==> config.mk <==
export PLATFORM = asap7
export DESIGN_NAME = result_serializer_flat
export DESIGN_NICKNAME = d
export VERILOG_FILES = /design/src/rtl/result_serializer_if.sv /design/src/rtl/result_serializer.sv /design/src/flat_wrapper.sv
export SDC_FILE = /design/constraint.sdc
export NUM_CORES = 1
export LEC_CHECK = 0
export BUFFER_PORTS_ARGS = -buffer_cell BUFx2_ASAP7_75t_R
export CORE_MARGIN = 2
export CORE_UTILIZATION = 57
export CORNER = WC
export DETAILED_ROUTE_END_ITERATION = 12
export PLACE_DENSITY = 0.82
export SLEW_MARGIN = 25
export SYNTH_ARGS = -nofsm -noshare
export SYNTH_HDL_FRONTEND = slang
export SYNTH_SLANG_ARGS = --single-unit
export TNS_END_PERCENT = 50
==> constraint.sdc <==
# times in ps, capacitances in fF
create_clock -name clk -period 380 [get_ports clk]
set_input_delay 57 -clock clk [delete_from_list [all_inputs] [get_ports clk]]
set_output_delay 57 -clock clk [all_outputs]
set_load 1 [all_outputs]
==> src/rtl/result_serializer_if.sv <==
// -----------------------------------------------------------------------------
// result_serializer_if
//   Bundle of the handshake and serial-line signals of result_serializer.
//
//   Handshake: a word is transferred on a rising clk edge where start=1 and
//   ready=1 together; start while ready=0 is dropped (no queuing), and data_in
//   only matters on that accepting edge. ready stays low from the accept until
//   the cycle after done.
//
//   Signals
//     start       master -> slave   request transmission
//     data_in     master -> slave   WIDTH-bit result word
//     ready       slave  -> master  serializer idle
//     ser_out     slave  -> master  serial data, MSB first
//     ser_frame   slave  -> master  ser_out carries a valid bit
//     bit_strobe  slave  -> master  first cycle of each bit
//     done        slave  -> master  one-cycle pulse after the last bit
// -----------------------------------------------------------------------------
interface result_serializer_if #(
    parameter int WIDTH = 32
);
    logic             start;
    logic [WIDTH-1:0] data_in;
    logic             ready;
    logic             ser_out;
    logic             ser_frame;
    logic             bit_strobe;
    logic             done;

    modport master (
        output start,
        output data_in,
        input  ready,
        input  ser_out,
        input  ser_frame,
        input  bit_strobe,
        input  done
    );

    modport slave (
        input  start,
        input  data_in,
        output ready,
        output ser_out,
        output ser_frame,
        output bit_strobe,
        output done
    );
endinterface

==> src/rtl/result_serializer.sv <==
// -----------------------------------------------------------------------------
// result_serializer
//   Captures a WIDTH-bit result word and shifts it out MSB-first on one pin,
//   qualified by ser_frame. Each bit is held CLK_DIV clocks; bit_strobe marks
//   the first clock of every bit and done pulses once after the last bit.
//   The bit order matches an input deserializer that shifts new bits in at
//   the LSB, so a loopback rebuilds data_in.
//
//   Optional feature macro: SER_PARITY_EN
//     defined   -> one extra even-parity bit follows the data LSB
//     undefined -> plain WIDTH-bit frame, no parity logic
//
//   Ports
//     clk          in   system clock, all state on posedge
//     rst_n        in   asynchronous active-low reset
//     bus          slave modport of result_serializer_if
//                  (start, data_in, ready, ser_out, ser_frame, bit_strobe, done)
//     dbg_state_o  out  current FSM state (IDLE=0, SHIFT=1, DONE=2)
//
//   All outputs come straight from flops, so start and data_in never reach an
//   output combinationally.
// -----------------------------------------------------------------------------
module result_serializer #(
    parameter int WIDTH   = 32,
    parameter int CLK_DIV = 1
) (
    input  logic                clk,
    input  logic                rst_n,
    result_serializer_if.slave  bus,
    output logic [1:0]          dbg_state_o
);

`ifdef SER_PARITY_EN
    localparam int NBITS = WIDTH + 1;
`else
    localparam int NBITS = WIDTH;
`endif

    localparam int DIV_W = (CLK_DIV > 1) ? $clog2(CLK_DIV) : 1;
    localparam int CNT_W = $clog2(NBITS + 1);

    localparam logic [DIV_W-1:0] DIV_LAST = DIV_W'(CLK_DIV - 1);
    localparam logic [CNT_W-1:0] BIT_LAST = CNT_W'(NBITS - 1);

    typedef enum logic [1:0] {
        ST_IDLE  = 2'd0,
        ST_SHIFT = 2'd1,
        ST_DONE  = 2'd2
    } state_t;

    state_t             state_q;
    logic [NBITS-1:0]   shreg_q;
    logic [CNT_W-1:0]   bit_cnt_q;
    logic [DIV_W-1:0]   div_q;
    logic               ready_q;
    logic               ser_out_q;
    logic               frame_q;
    logic               strobe_q;
    logic               done_q;

    // Word as it enters the shift register. With parity the parity bit sits
    // below the data LSB, so it simply falls out as the final bit.
    logic [NBITS-1:0]   load_w;

`ifdef SER_PARITY_EN
    assign load_w = {bus.data_in, ^bus.data_in};
`else
    assign load_w = bus.data_in;
`endif

    always_ff @(posedge clk or negedge rst_n) begin
        if (!rst_n) begin
            state_q   <= ST_IDLE;
            shreg_q   <= '0;
            bit_cnt_q <= '0;
            div_q     <= '0;
            ready_q   <= 1'b1;
            ser_out_q <= 1'b0;
            frame_q   <= 1'b0;
            strobe_q  <= 1'b0;
            done_q    <= 1'b0;
        end else begin
            case (state_q)
                ST_IDLE: begin
                    if (bus.start) begin
                        state_q   <= ST_SHIFT;
                        shreg_q   <= load_w;
                        bit_cnt_q <= '0;
                        div_q     <= '0;
                        ready_q   <= 1'b0;
                        frame_q   <= 1'b1;
                        // First bit is visible the cycle after the accept.
                        ser_out_q <= load_w[NBITS-1];
                        strobe_q  <= 1'b1;
                    end
                end

                ST_SHIFT: begin
                    if (div_q == DIV_LAST) begin
                        div_q     <= '0;
                        shreg_q   <= {shreg_q[NBITS-2:0], 1'b0};
                        bit_cnt_q <= bit_cnt_q + 1'b1;
                        if (bit_cnt_q == BIT_LAST) begin
                            state_q   <= ST_DONE;
                            frame_q   <= 1'b0;
                            ser_out_q <= 1'b0;
                            strobe_q  <= 1'b0;
                            done_q    <= 1'b1;
                        end else begin
                            // Registered output leads the shift: present the
                            // bit that will be at the MSB after this edge.
                            ser_out_q <= shreg_q[NBITS-2];
                            strobe_q  <= 1'b1;
                        end
                    end else begin
                        div_q    <= div_q + 1'b1;
                        strobe_q <= 1'b0;
                    end
                end

                ST_DONE: begin
                    state_q <= ST_IDLE;
                    done_q  <= 1'b0;
                    ready_q <= 1'b1;
                end

                default: begin
                    state_q   <= ST_IDLE;
                    ready_q   <= 1'b1;
                    ser_out_q <= 1'b0;
                    frame_q   <= 1'b0;
                    strobe_q  <= 1'b0;
                    done_q    <= 1'b0;
                end
            endcase
        end
    end

    assign bus.ready      = ready_q;
    assign bus.ser_out    = ser_out_q;
    assign bus.ser_frame  = frame_q;
    assign bus.bit_strobe = strobe_q;
    assign bus.done       = done_q;
    assign dbg_state_o    = state_q;

endmodule

==> src/flat_wrapper.sv <==
// flat-port wrapper written by rule: the top's interface ports become plain ports
module result_serializer_flat 
#(
    parameter int WIDTH   = 32,
    parameter int CLK_DIV = 1
)
  (clk, rst_n, dbg_state_o, bus_start, bus_data_in, bus_ready, bus_ser_out, bus_ser_frame, bus_bit_strobe, bus_done);
  result_serializer_if #(.WIDTH(WIDTH)) bus_i ();
  input  logic clk;
  input  logic rst_n;
  output logic [1:0] dbg_state_o;
  input wire logic [$bits(bus_i.start)-1:0] bus_start;
  input wire logic [$bits(bus_i.data_in)-1:0] bus_data_in;
  output wire logic [$bits(bus_i.ready)-1:0] bus_ready;
  output wire logic [$bits(bus_i.ser_out)-1:0] bus_ser_out;
  output wire logic [$bits(bus_i.ser_frame)-1:0] bus_ser_frame;
  output wire logic [$bits(bus_i.bit_strobe)-1:0] bus_bit_strobe;
  output wire logic [$bits(bus_i.done)-1:0] bus_done;
  assign bus_i.start = bus_start;
  assign bus_i.data_in = bus_data_in;
  assign bus_ready = bus_i.ready;
  assign bus_ser_out = bus_i.ser_out;
  assign bus_ser_frame = bus_i.ser_frame;
  assign bus_bit_strobe = bus_i.bit_strobe;
  assign bus_done = bus_i.done;
  result_serializer #(.WIDTH(WIDTH), .CLK_DIV(CLK_DIV)) u_core (.clk(clk), .rst_n(rst_n), .bus(bus_i), .dbg_state_o(dbg_state_o));
endmodule
==> results of run 1 <==
-- power by group through the flow --
stage               Clock, µW  Combinational, µW  Sequential (µW)
CTS                      53.5                249              208
finish                   53.1                250              208
floorplan                   0                215              208
detailed placement          0                246              211
global placement            0                242              211
global route             56.7                265              211
-- cells in the final DEF, fill, tap and decap left out, types with 5 or more instances in the layout --
master	instances
INVx1	42
TIEHIx1	44
OR3x1	18
OA211x2	18
AO21x1	7
OA21x2	5
AOI21x1	18
AO22x1	27
BUFx2	58
DFFASRHQNx1	44
-- critical path: stages, from the launching register on --
cell and delay (ps):
DFFASRHQNx1 120, BUFx3 44, BUFx12f 33, OA21x2 52, OA211x2 70, AOI21x1 20
-- registers in the layout (all words and copies together) (netlist names) --
name / count
u_core.shreg_q: 31
u_core.bit_cnt_q: 6
u_core.dbg_state_o: 2
u_core.bus.bit_strobe: 1
u_core.bus.done: 1
u_core.bus.ready: 1
u_core.bus.ser_frame: 1
u_core.bus.ser_out: 1
-- worst max path at each step --
stage	start	endpoint	slack, ps	depth (start not counted)
floorplan	u_core.dbg_state_o[1]$_DFFE_PN0P_	u_core.bit_cnt_q[2]$_DFFE_PN0P_	35	6
global placement	u_core.dbg_state_o[1]$_DFFE_PN0P_	u_core.shreg_q[10]$_DFFE_PN0P_	29	4
detailed placement	u_core.dbg_state_o[1]$_DFFE_PN0P_	u_core.shreg_q[13]$_DFFE_PN0P_	21	4
CTS	u_core.dbg_state_o[0]$_DFFE_PN0P_	dbg_state_o[0]	2	3
global route	u_core.dbg_state_o[1]$_DFFE_PN0P_	u_core.shreg_q[13]$_DFFE_PN0P_	-7	5
finish	u_core.dbg_state_o[1]$_DFFE_PN0P_	u_core.shreg_q[13]$_DFFE_PN0P_	8	5
-- timing repair --
item,CTS,global route
gates cloned,0,0
setup endpoints to repair,1,19
pin swaps,9,8
setup buffers,1,0
gates resized for setup,3,3
hold buffers,1,1
hold endpoints to repair,21,1
-- cell type report --
type	instances	share of cell area, %
Tie cell	44	4.810
Inverter	44	4.956
Multi-Input combinational cell	113	31.85
Timing Repair Buffer	56	11.04
Tap cell	54	3.936
Sequential cell	44	41.69
Clock buffer	8	1.713
-- per-layer routing --
layer  vias to the layer above  track usage [%]
M3                         167            11.11
M2                        1257            12.39
M1                         884                -
M7                           -                0
M4                          32            1.937
M5                           0            2.563
M6                           0                0
-- logic make-up (layout without fill, tap and decap cells) --
| logic type | count (synthesis) | count (layout) | synth area share [%] |
|---|---|---|---|
| buffers and inverters | 61 | 108 | 11.61 |
| other | 1 | 44 | 0.1315 |
| XOR/XNOR | 1 | 1 | 0.4820 |
| AO/OA/AOI/OAI | 81 | 81 | 28.79 |
| flip-flops | 44 | 44 | 50.13 |
| AND/OR/NAND/NOR | 31 | 31 | 8.852 |
-- through the flow --
step	setup slack, ps	setup TNS, ps
2_1_floorplan	34.94	0
3_3_place_gp	29.27	0
3_5_place_dp	21.38	0
4_1_cts	1.680	0
5_1_grt	-6.639	-70.43
6_report	7.763	0
==> impl_summary.log, run 1 <==
INFO  metric run_status = finished clean
INFO  metric power_switching = 171.3 µW
INFO  metric fp-row-count = 27
INFO  metric design_area = 40.01 µm²
INFO  metric drc = 0
INFO  metric finalSetupViolations = 0
INFO  metric hold_viol_final = 0
INFO  metric max-slew-margin-rel = 48.78%
INFO  metric finish.net_count = 343
INFO  metric power.combinational.fraction = 49.0%
INFO  metric place_hpwl = 458.9 µm
INFO  metric yosysTopAreaCellShare = 50.13%
INFO  metric syn-mean-instance-area = 0.1519 µm²
INFO  metric regToRegSetupSlack = 8 ps
INFO  metric placeableCoreArea = 55.11 µm²
INFO  metric via_count_of_the_first_global_routing_pass = 2,232
INFO  metric port-buffer-count = 41
INFO  metric detail_route.wirelength = 623 µm
INFO  metric tritoncts = built
INFO  metric tritoncts_num_sinks = 44
INFO  metric power_density = 12,780 nW/µm²
INFO  metric dominantRegCellSynth = DFFASRHQNx1
INFO  metric topRoutingLayerUsed = M5
INFO  metric worst_setup_hold_path_clk_slew = 56 ps
INFO  metric ys_ff_latch = 44
INFO  metric regArea = 16.68 µm²
INFO  metric gp_routability_congestion = 0.5482
INFO  metric timing.fmax = 2.686 GHz
INFO  metric timing_worst_slew_pin_value = 163.9 ps
INFO  metric worstHoldPathType = input pin to async pin
INFO  metric hold_slack = 11.87 ps
INFO  metric dr_total_vias = 2,340
INFO  metric synth_top_area_cell = DFFASRHQNx1
INFO  metric multiInputGateArea = 12.74 µm²
INFO  metric syn_area = 33.27 µm²
INFO  metric rsz0062_at_grt = true
INFO  metric p_int = 339.6 µW
INFO  metric sequential_fraction_of_the_synthesis_area = 50.13%
INFO  metric ios = 42
INFO  metric groute.usage.overall = 5.719%
INFO  metric filler_cell_count = 288
INFO  metric ys_types = 26
INFO  metric fp.dieH = 11.64 µm
INFO  metric timing_max_transition_violations_final = 0
INFO  metric cp_data_required_time = 429 ps
INFO  metric power_leakage = 0.3400 µW
INFO  metric syn_to_final_growth = 20.24%
INFO  metric wl_m4 = 62 µm
INFO  metric switching_fraction = 33.50%
INFO  metric placement_stage_cell_area = 38.81 µm²
INFO  metric cts_root_buffer = BUFx2
INFO  metric grt_start_max_net_pins = 28
INFO  metric post_synth_most_frequent_cells = DFFASRHQNx1 (44), INVx1 (42), AO22x1 (27)
INFO  metric cts_max_level = 2
INFO  metric path_max_fanout = 27
INFO  metric drive_gt1_share = 31.72%
INFO  metric timing.setup.critical_path_class = flop to flop
INFO  metric dr_wl_m3 = 305 µm
INFO  metric netlist_instances = 219
INFO  metric critPathCaptureType = flop
INFO  metric drt_iter0_drc = 36
INFO  metric clk-insertion-delay-late = 80 ps
INFO  metric antenna_violating_nets_post_route = 0
INFO  metric total_die_area = 135.5 µm²
INFO  metric clkPwrFrac = 10.4%
INFO  metric finalCritPeriodShare = 97.96%
INFO  metric start_util = 60.37%
INFO  metric rr_worst_depth = 5
INFO  metric post_drt_wl_per_cell = 1.716 µm
INFO  metric most_frequent_cell_after_synthesis = DFFASRHQNx1
INFO  metric layout.core_utilization = 72.59%
INFO  metric yosys_warnings = 1
INFO  metric routed_via_density = 6.446
INFO  metric rr_startpoint = u_core.dbg_state_o[1]$_DFFE_PN0P_
INFO  metric max_cap_viol_count = 0
INFO  metric grt_first_pass_wirelength = 1035 µm
INFO  metric dieWidth = 11.64 µm
INFO  metric antenna_cells_inserted = 0
INFO  metric pwr-share-seq = 40.6%
INFO  metric wirelength_m2 = 218 µm
INFO  metric worstSetupStartpointType = flop
INFO  metric design_power_total = 511.2 µW
INFO  metric synth_area_leaders = DFFASRHQNx1 (50%), AO22x1 (11%), AOI21x1 (6.3%), OA211x2 (6.3%), INVx1 (5.5%)
INFO  metric timing.final.crit_period = 372.2 ps
INFO  metric peakVddDrop = 4.260 mV
INFO  metric synthArstFlopShare = 100.0%
INFO  metric clockBufferDepth = 2
INFO  metric finalClockSkew = 8.382 ps
INFO  metric layout.cells.non_filler = 363
INFO  metric crit-reg2reg-capture = u_core.shreg_q[13]$_DFFE_PN0P_
INFO  metric numCtsBuffers = 5
INFO  metric arrival_worst_endpoint = 421 ps
INFO  metric post_place_cells = 352
INFO  metric grt-ovfl-total = 0
INFO  metric detail_route.first_pass.iterations = 4
Note: power is estimated with default switching activity, not from simulation.
==> inputs of run 2 (changes only) <==
CORE_ASPECT_RATIO = 1.75   (was default)
==> run 2 against run 1 <==
  * Wire length grew 3.9%
  * Cell area grew 1.2%
  * Sequential cell count is the same
  * Final cell count grew 5.2%
  * Largest cell class unchanged
  * Highest routed layer unchanged
==> impl_summary.log, run 2 (synthesis results as in run 1) <==
INFO  metric groute.usage.overall = 5.697% (-0.022 points)
INFO  metric timing.final.crit_period = 368.4 ps (-3.856 ps)
INFO  metric detail_route.wirelength = 647 µm (+3.9%)
INFO  metric grt-ovfl-total = 0 (unchanged)
INFO  metric critPathLaunch = u_core.dbg_state_o[1]$_DFFE_PN0P_
INFO  metric numCtsBuffers = 5 (unchanged)
INFO  metric drt_iter0_drc = 28 (-22%)
INFO  metric largest_register = u_core.shreg_q
INFO  metric max-slew-margin-rel = 53.39% (+4.6 points)
INFO  metric dieWidth = 9.775 µm (-16%)
INFO  metric port-buffer-count = 41 (unchanged)
INFO  metric tritoncts_num_sinks = 44 (unchanged)
INFO  metric fp.dieH = 14.11 µm (+21%)
INFO  metric place_hpwl = 488.5 µm (+6.5%)
INFO  metric hold_slack = 11.04 ps (-0.8299 ps)
INFO  metric placeableCoreArea = 55.11 µm² (unchanged)
INFO  metric layout.cells.non_filler = 382 (+5.2%)
INFO  metric cts_max_level = 2 (unchanged)
INFO  metric finalSetupViolations = 0 (unchanged)
INFO  metric finish.net_count = 344 (+0.29%)
INFO  metric regToRegSetupSlack = 15 ps (+8 ps)
INFO  metric max_cap_viol_count = 0 (unchanged)
INFO  metric wirelength_m2 = 234 µm (+7.3%)
INFO  metric peakVddDrop = 6.842 mV (+61%)
INFO  metric rr_worst_depth = 5 (unchanged)
INFO  metric routed_via_density = 6.152 (-4.6%)
INFO  metric cp_data_required_time = 323 ps (-106 ps)
INFO  metric gp_routability_congestion = 0.5230 (-4.6%)
INFO  metric rsz0062_at_grt = true
INFO  metric worst_setup_hold_path_clk_slew = 58 ps (+2 ps)
INFO  metric path_max_fanout = 19 (-30%)
INFO  metric syn_to_final_growth = 21.73%
INFO  metric timing_worst_slew_pin_value = 149.2 ps (-14.74 ps)
INFO  metric clockBufferDepth = 2 (unchanged)
INFO  metric cts_root_buffer = BUFx2
INFO  metric finalCritPeriodShare = 96.94% (-1.0 points)
INFO  metric via_count_of_the_first_global_routing_pass = 2,202 (-1.3%)
INFO  metric finalClockSkew = 8.102 ps (-0.2797 ps)
INFO  metric largest_reg_flops = 31 (unchanged)
INFO  metric timing_max_transition_violations_final = 0 (unchanged)
INFO  metric arrival_worst_endpoint = 311 ps (-110 ps)
INFO  metric antenna_cells_inserted = 0 (unchanged)
INFO  metric critPathCaptureType = primary output
INFO  metric wl_m4 = 67 µm (+8.1%)
INFO  metric power_leakage = 0.3397 µW (about the same)
INFO  metric detail_route.first_pass.iterations = 4 (unchanged)
INFO  metric ios = 42 (unchanged)
INFO  metric tritoncts = built
INFO  metric filler_cell_count = 283 (-1.7%)
INFO  metric grt_first_pass_wirelength = 1056 µm (+2.0%)
INFO  metric post_place_cells = 371 (+5.4%)
INFO  metric antenna_violating_nets_post_route = 0 (unchanged)
INFO  metric mostFrequentLayoutCells = BUFx2 (56), DFFASRHQNx1 (44), TIEHIx1 (44)
INFO  metric crit-reg2reg-capture = u_core.bus.done$_DFFE_PN0P_
INFO  metric fp-row-count = 36 (+33%)
INFO  metric drive_gt1_share = 31.94% (+0.22 points)
INFO  metric worstHoldPathType = input pin to async pin
INFO  metric rr_startpoint = u_core.dbg_state_o[0]$_DFFE_PN0P_
INFO  metric run_status = finished clean
INFO  metric drc = 0 (unchanged)
INFO  metric power_density = 12,660 nW/µm² (-0.94%)
INFO  metric layout.cells.most_common = BUFx2
INFO  metric clk-insertion-delay-late = 81 ps (about the same)
INFO  metric design_power_total = 512.7 µW (+0.28%)
INFO  metric total_die_area = 137.9 µm² (+1.8%)
INFO  metric dr_wl_m3 = 320 µm (+4.9%)
INFO  metric dr_total_vias = 2,350 (+0.43%)
INFO  metric post_drt_wl_per_cell = 1.694 µm (-1.3%)
INFO  metric start_util = 60.37% (unchanged)
INFO  metric worstSetupStartpointType = flop
INFO  metric tns = 0 ps (unchanged)
INFO  metric hold_viol_final = 0 (unchanged)
INFO  metric timing.fmax = 2.715 GHz (+1.0%)
INFO  metric crit_path_end = dbg_state_o[1]
INFO  metric timing.setup.critical_path_class = flop to primary output
INFO  metric grt_start_max_net_pins = 24 (-14%)
run 2: changes by cell type in the layout (fill, tap and decap cells not counted):
cell / previous run / this run
BUFx4f: 1 / 2
AND2x4: 1 / 0
BUFx3: 2 / 4
AND2x2: 4 / 5
BUFx2: 58 / 56
BUFx12f: 1 / 0
BUFx6f: 1 / 2
run 2: through the flow:
stage          util, %  area (µm²)  worst slack, ps
2_1_floorplan        -       35.15            34.94
3_3_place_gp     71.67       39.50            19.83
3_5_place_dp     71.67       39.50            15.67
4_1_cts          73.33       40.42            2.499
5_1_grt          73.49       40.50         -0.05476
6_report         73.49       40.50            11.62
run 2: report_power, final:
part	leakage, µW	switching (µW)	total [µW]	internal [µW]
clock	0.00990	32.1	53.5	21.4
sequential	0.102	29.6	208	179
combinational	0.228	111	251	140
total	0.340	173	513	340
run 2: area by class of cell:
| cell class | count | area [µm²] | share of cell area, % |
|---|---|---|---|
| Multi-Input combinational cell | 113 | 12.68 | 31.32 |
| Tap cell | 72 | 2.100 | 5.184 |
| Inverter | 44 | 1.983 | 4.896 |
| Clock buffer | 8 | 0.6853 | 1.692 |
| Timing Repair Buffer | 57 | 4.447 | 10.98 |
| Sequential cell | 44 | 16.68 | 41.18 |
| Tie cell | 44 | 1.925 | 4.752 |
run 2: per-layer routing:
| layer | vias up | track usage (%) | part of all wire, % |
|---|---|---|---|
| M1 | 886 | - | - |
| M2 | 1312 | 12.31 | 36 |
| M3 | 130 | 11.29 | 49 |
| M4 | 22 | 2.326 | 10 |
| M5 | 0 | 1.898 | 3.9 |
| M6 | 0 | 0 | 0 |
| M7 | - | 0 | 0 |
run 2: worst min-delay path by stage:
stage / start / to / slack (ps) / cells past startpoint
global route: rst_n / u_core.shreg_q[11]$_DFFE_PN0P_ / 9 / 2
floorplan: rst_n / u_core.bus.ready$_DFFE_PN1P_ / 14 / 0
global placement: u_core.shreg_q[1]$_DFFE_PN0P_ / u_core.shreg_q[1]$_DFFE_PN0P_ / 83 / 1
CTS: rst_n / u_core.shreg_q[11]$_DFFE_PN0P_ / 12 / 2
detailed placement: u_core.shreg_q[15]$_DFFE_PN0P_ / u_core.shreg_q[15]$_DFFE_PN0P_ / 84 / 1
finish: rst_n / u_core.bit_cnt_q[5]$_DFFE_PN0P_ / 11 / 2
run 2: worst max-delay path, cell delays in order (launching register included):
cell	delay (ps)
DFFASRHQNx1	125
INVx4	19
BUFx4f	45
BUFx2	39
run 2: what timing repair did:
item / 4_1_cts / 5_1_grt
hold buffers: 2 / 0
setup buffers: 1 / 0
endpoints found under the setup margin: 1 / 9
hold endpoints to repair: 21 / 0
pin swaps: 0 / 0
gates resized for setup: 1 / 4
==> inputs of run 3 (changes only) <==
CORE_UTILIZATION = 55   (was 57)
PLACE_DENSITY = 0.79   (was 0.82)
==> run 3 against run 2 <==
  * Maximum frequency fell by 1.0%
  * Sequential share of layout area fell by 0.70 points
  * Combinational power rose by 3%
  * Clock power rose by 27%
  * Sequential power barely moved
  * Sequential cell count did not move
  * Cell area rose by 1.7%
  * Largest cell class unchanged
==> impl_summary.log, run 3 (synthesis results as in run 1) <==
INFO  metric grt-ovfl-total = 0 (unchanged)
INFO  metric grt_busiest_layer = M2
INFO  metric cts_root_buffer = BUFx2
INFO  metric arrival_worst_endpoint = 424 ps (+113 ps)
INFO  metric filler_cell_count = 320 (+13%)
INFO  metric timing.final.crit_period = 372.3 ps (+3.871 ps)
INFO  metric post_drt_wl_per_cell = 1.713 µm (+1.1%)
INFO  metric worstHoldPathType = input pin to flop
INFO  metric port-buffer-count = 41 (unchanged)
INFO  metric max_cap_viol_count = 0 (unchanged)
INFO  metric layout.core_utilization = 71.38% (-2.1 points)
INFO  metric grt_first_pass_wirelength = 1056 µm (unchanged)
INFO  metric gp_routability_congestion = 0.5349 (+2.3%)
INFO  metric grt_start_max_net_pins = 34 (+42%)
INFO  metric tns = 0 ps (unchanged)
INFO  metric timing_max_transition_violations_final = 0 (unchanged)
INFO  metric timing.setup.critical_path_class = flop to flop
INFO  metric critPathCaptureType = flop
INFO  metric largest_reg_flops = 31 (unchanged)
INFO  metric start_util = 57.64% (-2.7 points)
INFO  metric antenna_violating_nets_post_route = 0 (unchanged)
INFO  metric run_status = finished clean
INFO  metric groute.usage.overall = 5.701% (about the same)
INFO  metric cts_max_level = 2 (unchanged)
INFO  metric cp_data_required_time = 432 ps (+109 ps)
INFO  metric finalSetupViolations = 0 (unchanged)
INFO  metric ios = 42 (unchanged)
INFO  metric layout.cells.non_filler = 387 (+1.3%)
INFO  metric grt_use_m4 = 2.649% (+0.32 points)
INFO  metric dr_total_vias = 2,395 (+1.9%)
INFO  metric tritoncts = built
INFO  metric dieWidth = 9.879 µm (+1.1%)
INFO  metric tritoncts_num_sinks = 44 (unchanged)
INFO  metric placeableCoreArea = 57.72 µm² (+4.7%)
INFO  metric global_route.usage.m3 = 11.06% (-0.23 points)
INFO  metric power_density = 12,970 nW/µm² (+2.5%)
INFO  metric via_count_of_the_first_global_routing_pass = 2,192 (-0.45%)
INFO  metric layout.cells.most_common = BUFx2
INFO  metric numCtsBuffers = 5 (unchanged)
INFO  metric regArea = 16.68 µm² (unchanged)
INFO  metric design_area = 41.20 µm² (+1.7%)
INFO  metric fp.dieH = 14.29 µm (+1.3%)
INFO  metric placement_stage_cell_area = 39.47 µm² (about the same)
INFO  metric drt_iter0_drc = 89 (+220%)
INFO  metric place_hpwl = 479.3 µm (-1.9%)
INFO  metric worst_setup_hold_path_clk_slew = 62 ps (+4 ps)
INFO  metric peakVddDrop = 7.502 mV (+9.6%)
INFO  metric mostFrequentLayoutCells = BUFx2 (55), DFFASRHQNx1 (44), TIEHIx1 (44)
INFO  metric worstSetupStartpointType = flop
INFO  metric timing_worst_slew_pin_value = 136.1 ps (-13.02 ps)
INFO  metric syn_to_final_growth = 23.84%
INFO  metric antenna_cells_inserted = 0 (unchanged)
INFO  metric path_max_fanout = 17 (-2)
INFO  metric total_die_area = 141.2 µm² (+2.4%)
INFO  metric drive_gt1_share = 32.91% (+0.97 points)
INFO  metric max-slew-margin-rel = 57.46% (+4.1 points)
INFO  metric rsz0062_at_grt = true
INFO  metric timing.fmax = 2.686 GHz (-1.0%)
INFO  metric fp-row-count = 37 (+2.8%)
INFO  metric hold_viol_final = 0 (unchanged)
INFO  metric finalClockSkew = 10.18 ps (+2.079 ps)
INFO  metric m2_usage = 12.06% (-0.24 points)
INFO  metric clockBufferDepth = 2 (unchanged)
INFO  metric largest_register = u_core.shreg_q
INFO  metric regToRegSetupSlack = 8 ps (-8 ps)
INFO  metric detail_route.wirelength = 663 µm (+2.5%)
INFO  metric detail_route.first_pass.iterations = 3 (-1)
INFO  metric finish.net_count = 347 (+0.87%)
INFO  metric power_leakage = 0.3555 µW (+4.7%)
INFO  metric drc = 0 (unchanged)
INFO  metric post_place_cells = 372 (+0.27%)
INFO  metric finalCritPeriodShare = 97.96% (+1.0 points)
INFO  metric multiInputGateArea = 12.76 µm² (+0.57%)
INFO  metric routed_via_density = 6.189 (+0.60%)
INFO  metric clk-insertion-delay-late = 84 ps (+3 ps)
==> run 3: report_power, final <==
part / switching (µW) / total [µW] / internal [µW]
clock network: 33.4 / 68.2 / 34.7
registers: 28.9 / 208 / 179
logic: 114 / 259 / 145
==> run 3: layout make-up <==
| cell class | count | area share [%] |
|---|---|---|
| sequential | 44 | 40.48 |
| multi-input combinational | 113 | 30.96 |
| timing repair buffer | 60 | 11.54 |
| tap | 74 | 5.237 |
| inverter | 44 | 4.812 |
| tie | 44 | 4.671 |
| clock buffer | 8 | 2.300 |
==> run 3: worst paths after layout <==
kind                                                    from                              end  cells past startpoint
setup / recovery           u_core.dbg_state_o[1]$_DFFE_PN0P_   u_core.shreg_q[30]$_DFFE_PN0P_                      4
hold / removal                                bus_data_in[3]    u_core.shreg_q[3]$_DFFE_PN0P_                      4
setup reg to reg           u_core.dbg_state_o[1]$_DFFE_PN0P_   u_core.shreg_q[30]$_DFFE_PN0P_                      4
hold reg to reg                u_core.shreg_q[9]$_DFFE_PN0P_    u_core.shreg_q[9]$_DFFE_PN0P_                      1
max in group asynchronous                              rst_n    u_core.shreg_q[4]$_DFFE_PN0P_                      4
min in group asynchronous                              rst_n  u_core.bit_cnt_q[5]$_DFFE_PN0P_                      3
==> run 3: metal layers <==
| metal | wire length [µm] | vias to the layer above | share of wire, % |
|---|---|---|---|
| M1 | - | 892 | - |
| M5 | 25 | 0 | 3.8 |
| M6 | 0 | 0 | 0 |
| M2 | 245 | 1344 | 37 |
| M3 | 325 | 140 | 49 |
| M7 | 0 | - | 0 |
| M4 | 66 | 19 | 10 |
==> run 3: worst max-delay path, stage by stage (launching register included) <==
cell and delay [ps]:
DFFASRHQNx1 129, BUFx4f 59, OA21x2 57, OA211x2 74
AOI21x1 20
==> run 3: metrics by stage <==
step                      hold WS, ps  setup slack [ps]  total power, µW
final                           19.13             7.748            534.5
after global routing            7.970            -2.355            556.3
after CTS                       2.079           0.06326            528.8
after detailed placement        83.74             14.77            458.9
after global placement          82.89             20.22            455.0
after floorplan                 14.16             34.94            423.5
==> run 3: repair_timing <==
item	CTS	global route
setup buffers	1	3
endpoints found under the setup margin	2	22
endpoints found under the hold margin	19	11
pin swaps	0	1
resized for setup	3	8
hold buffers	2	1
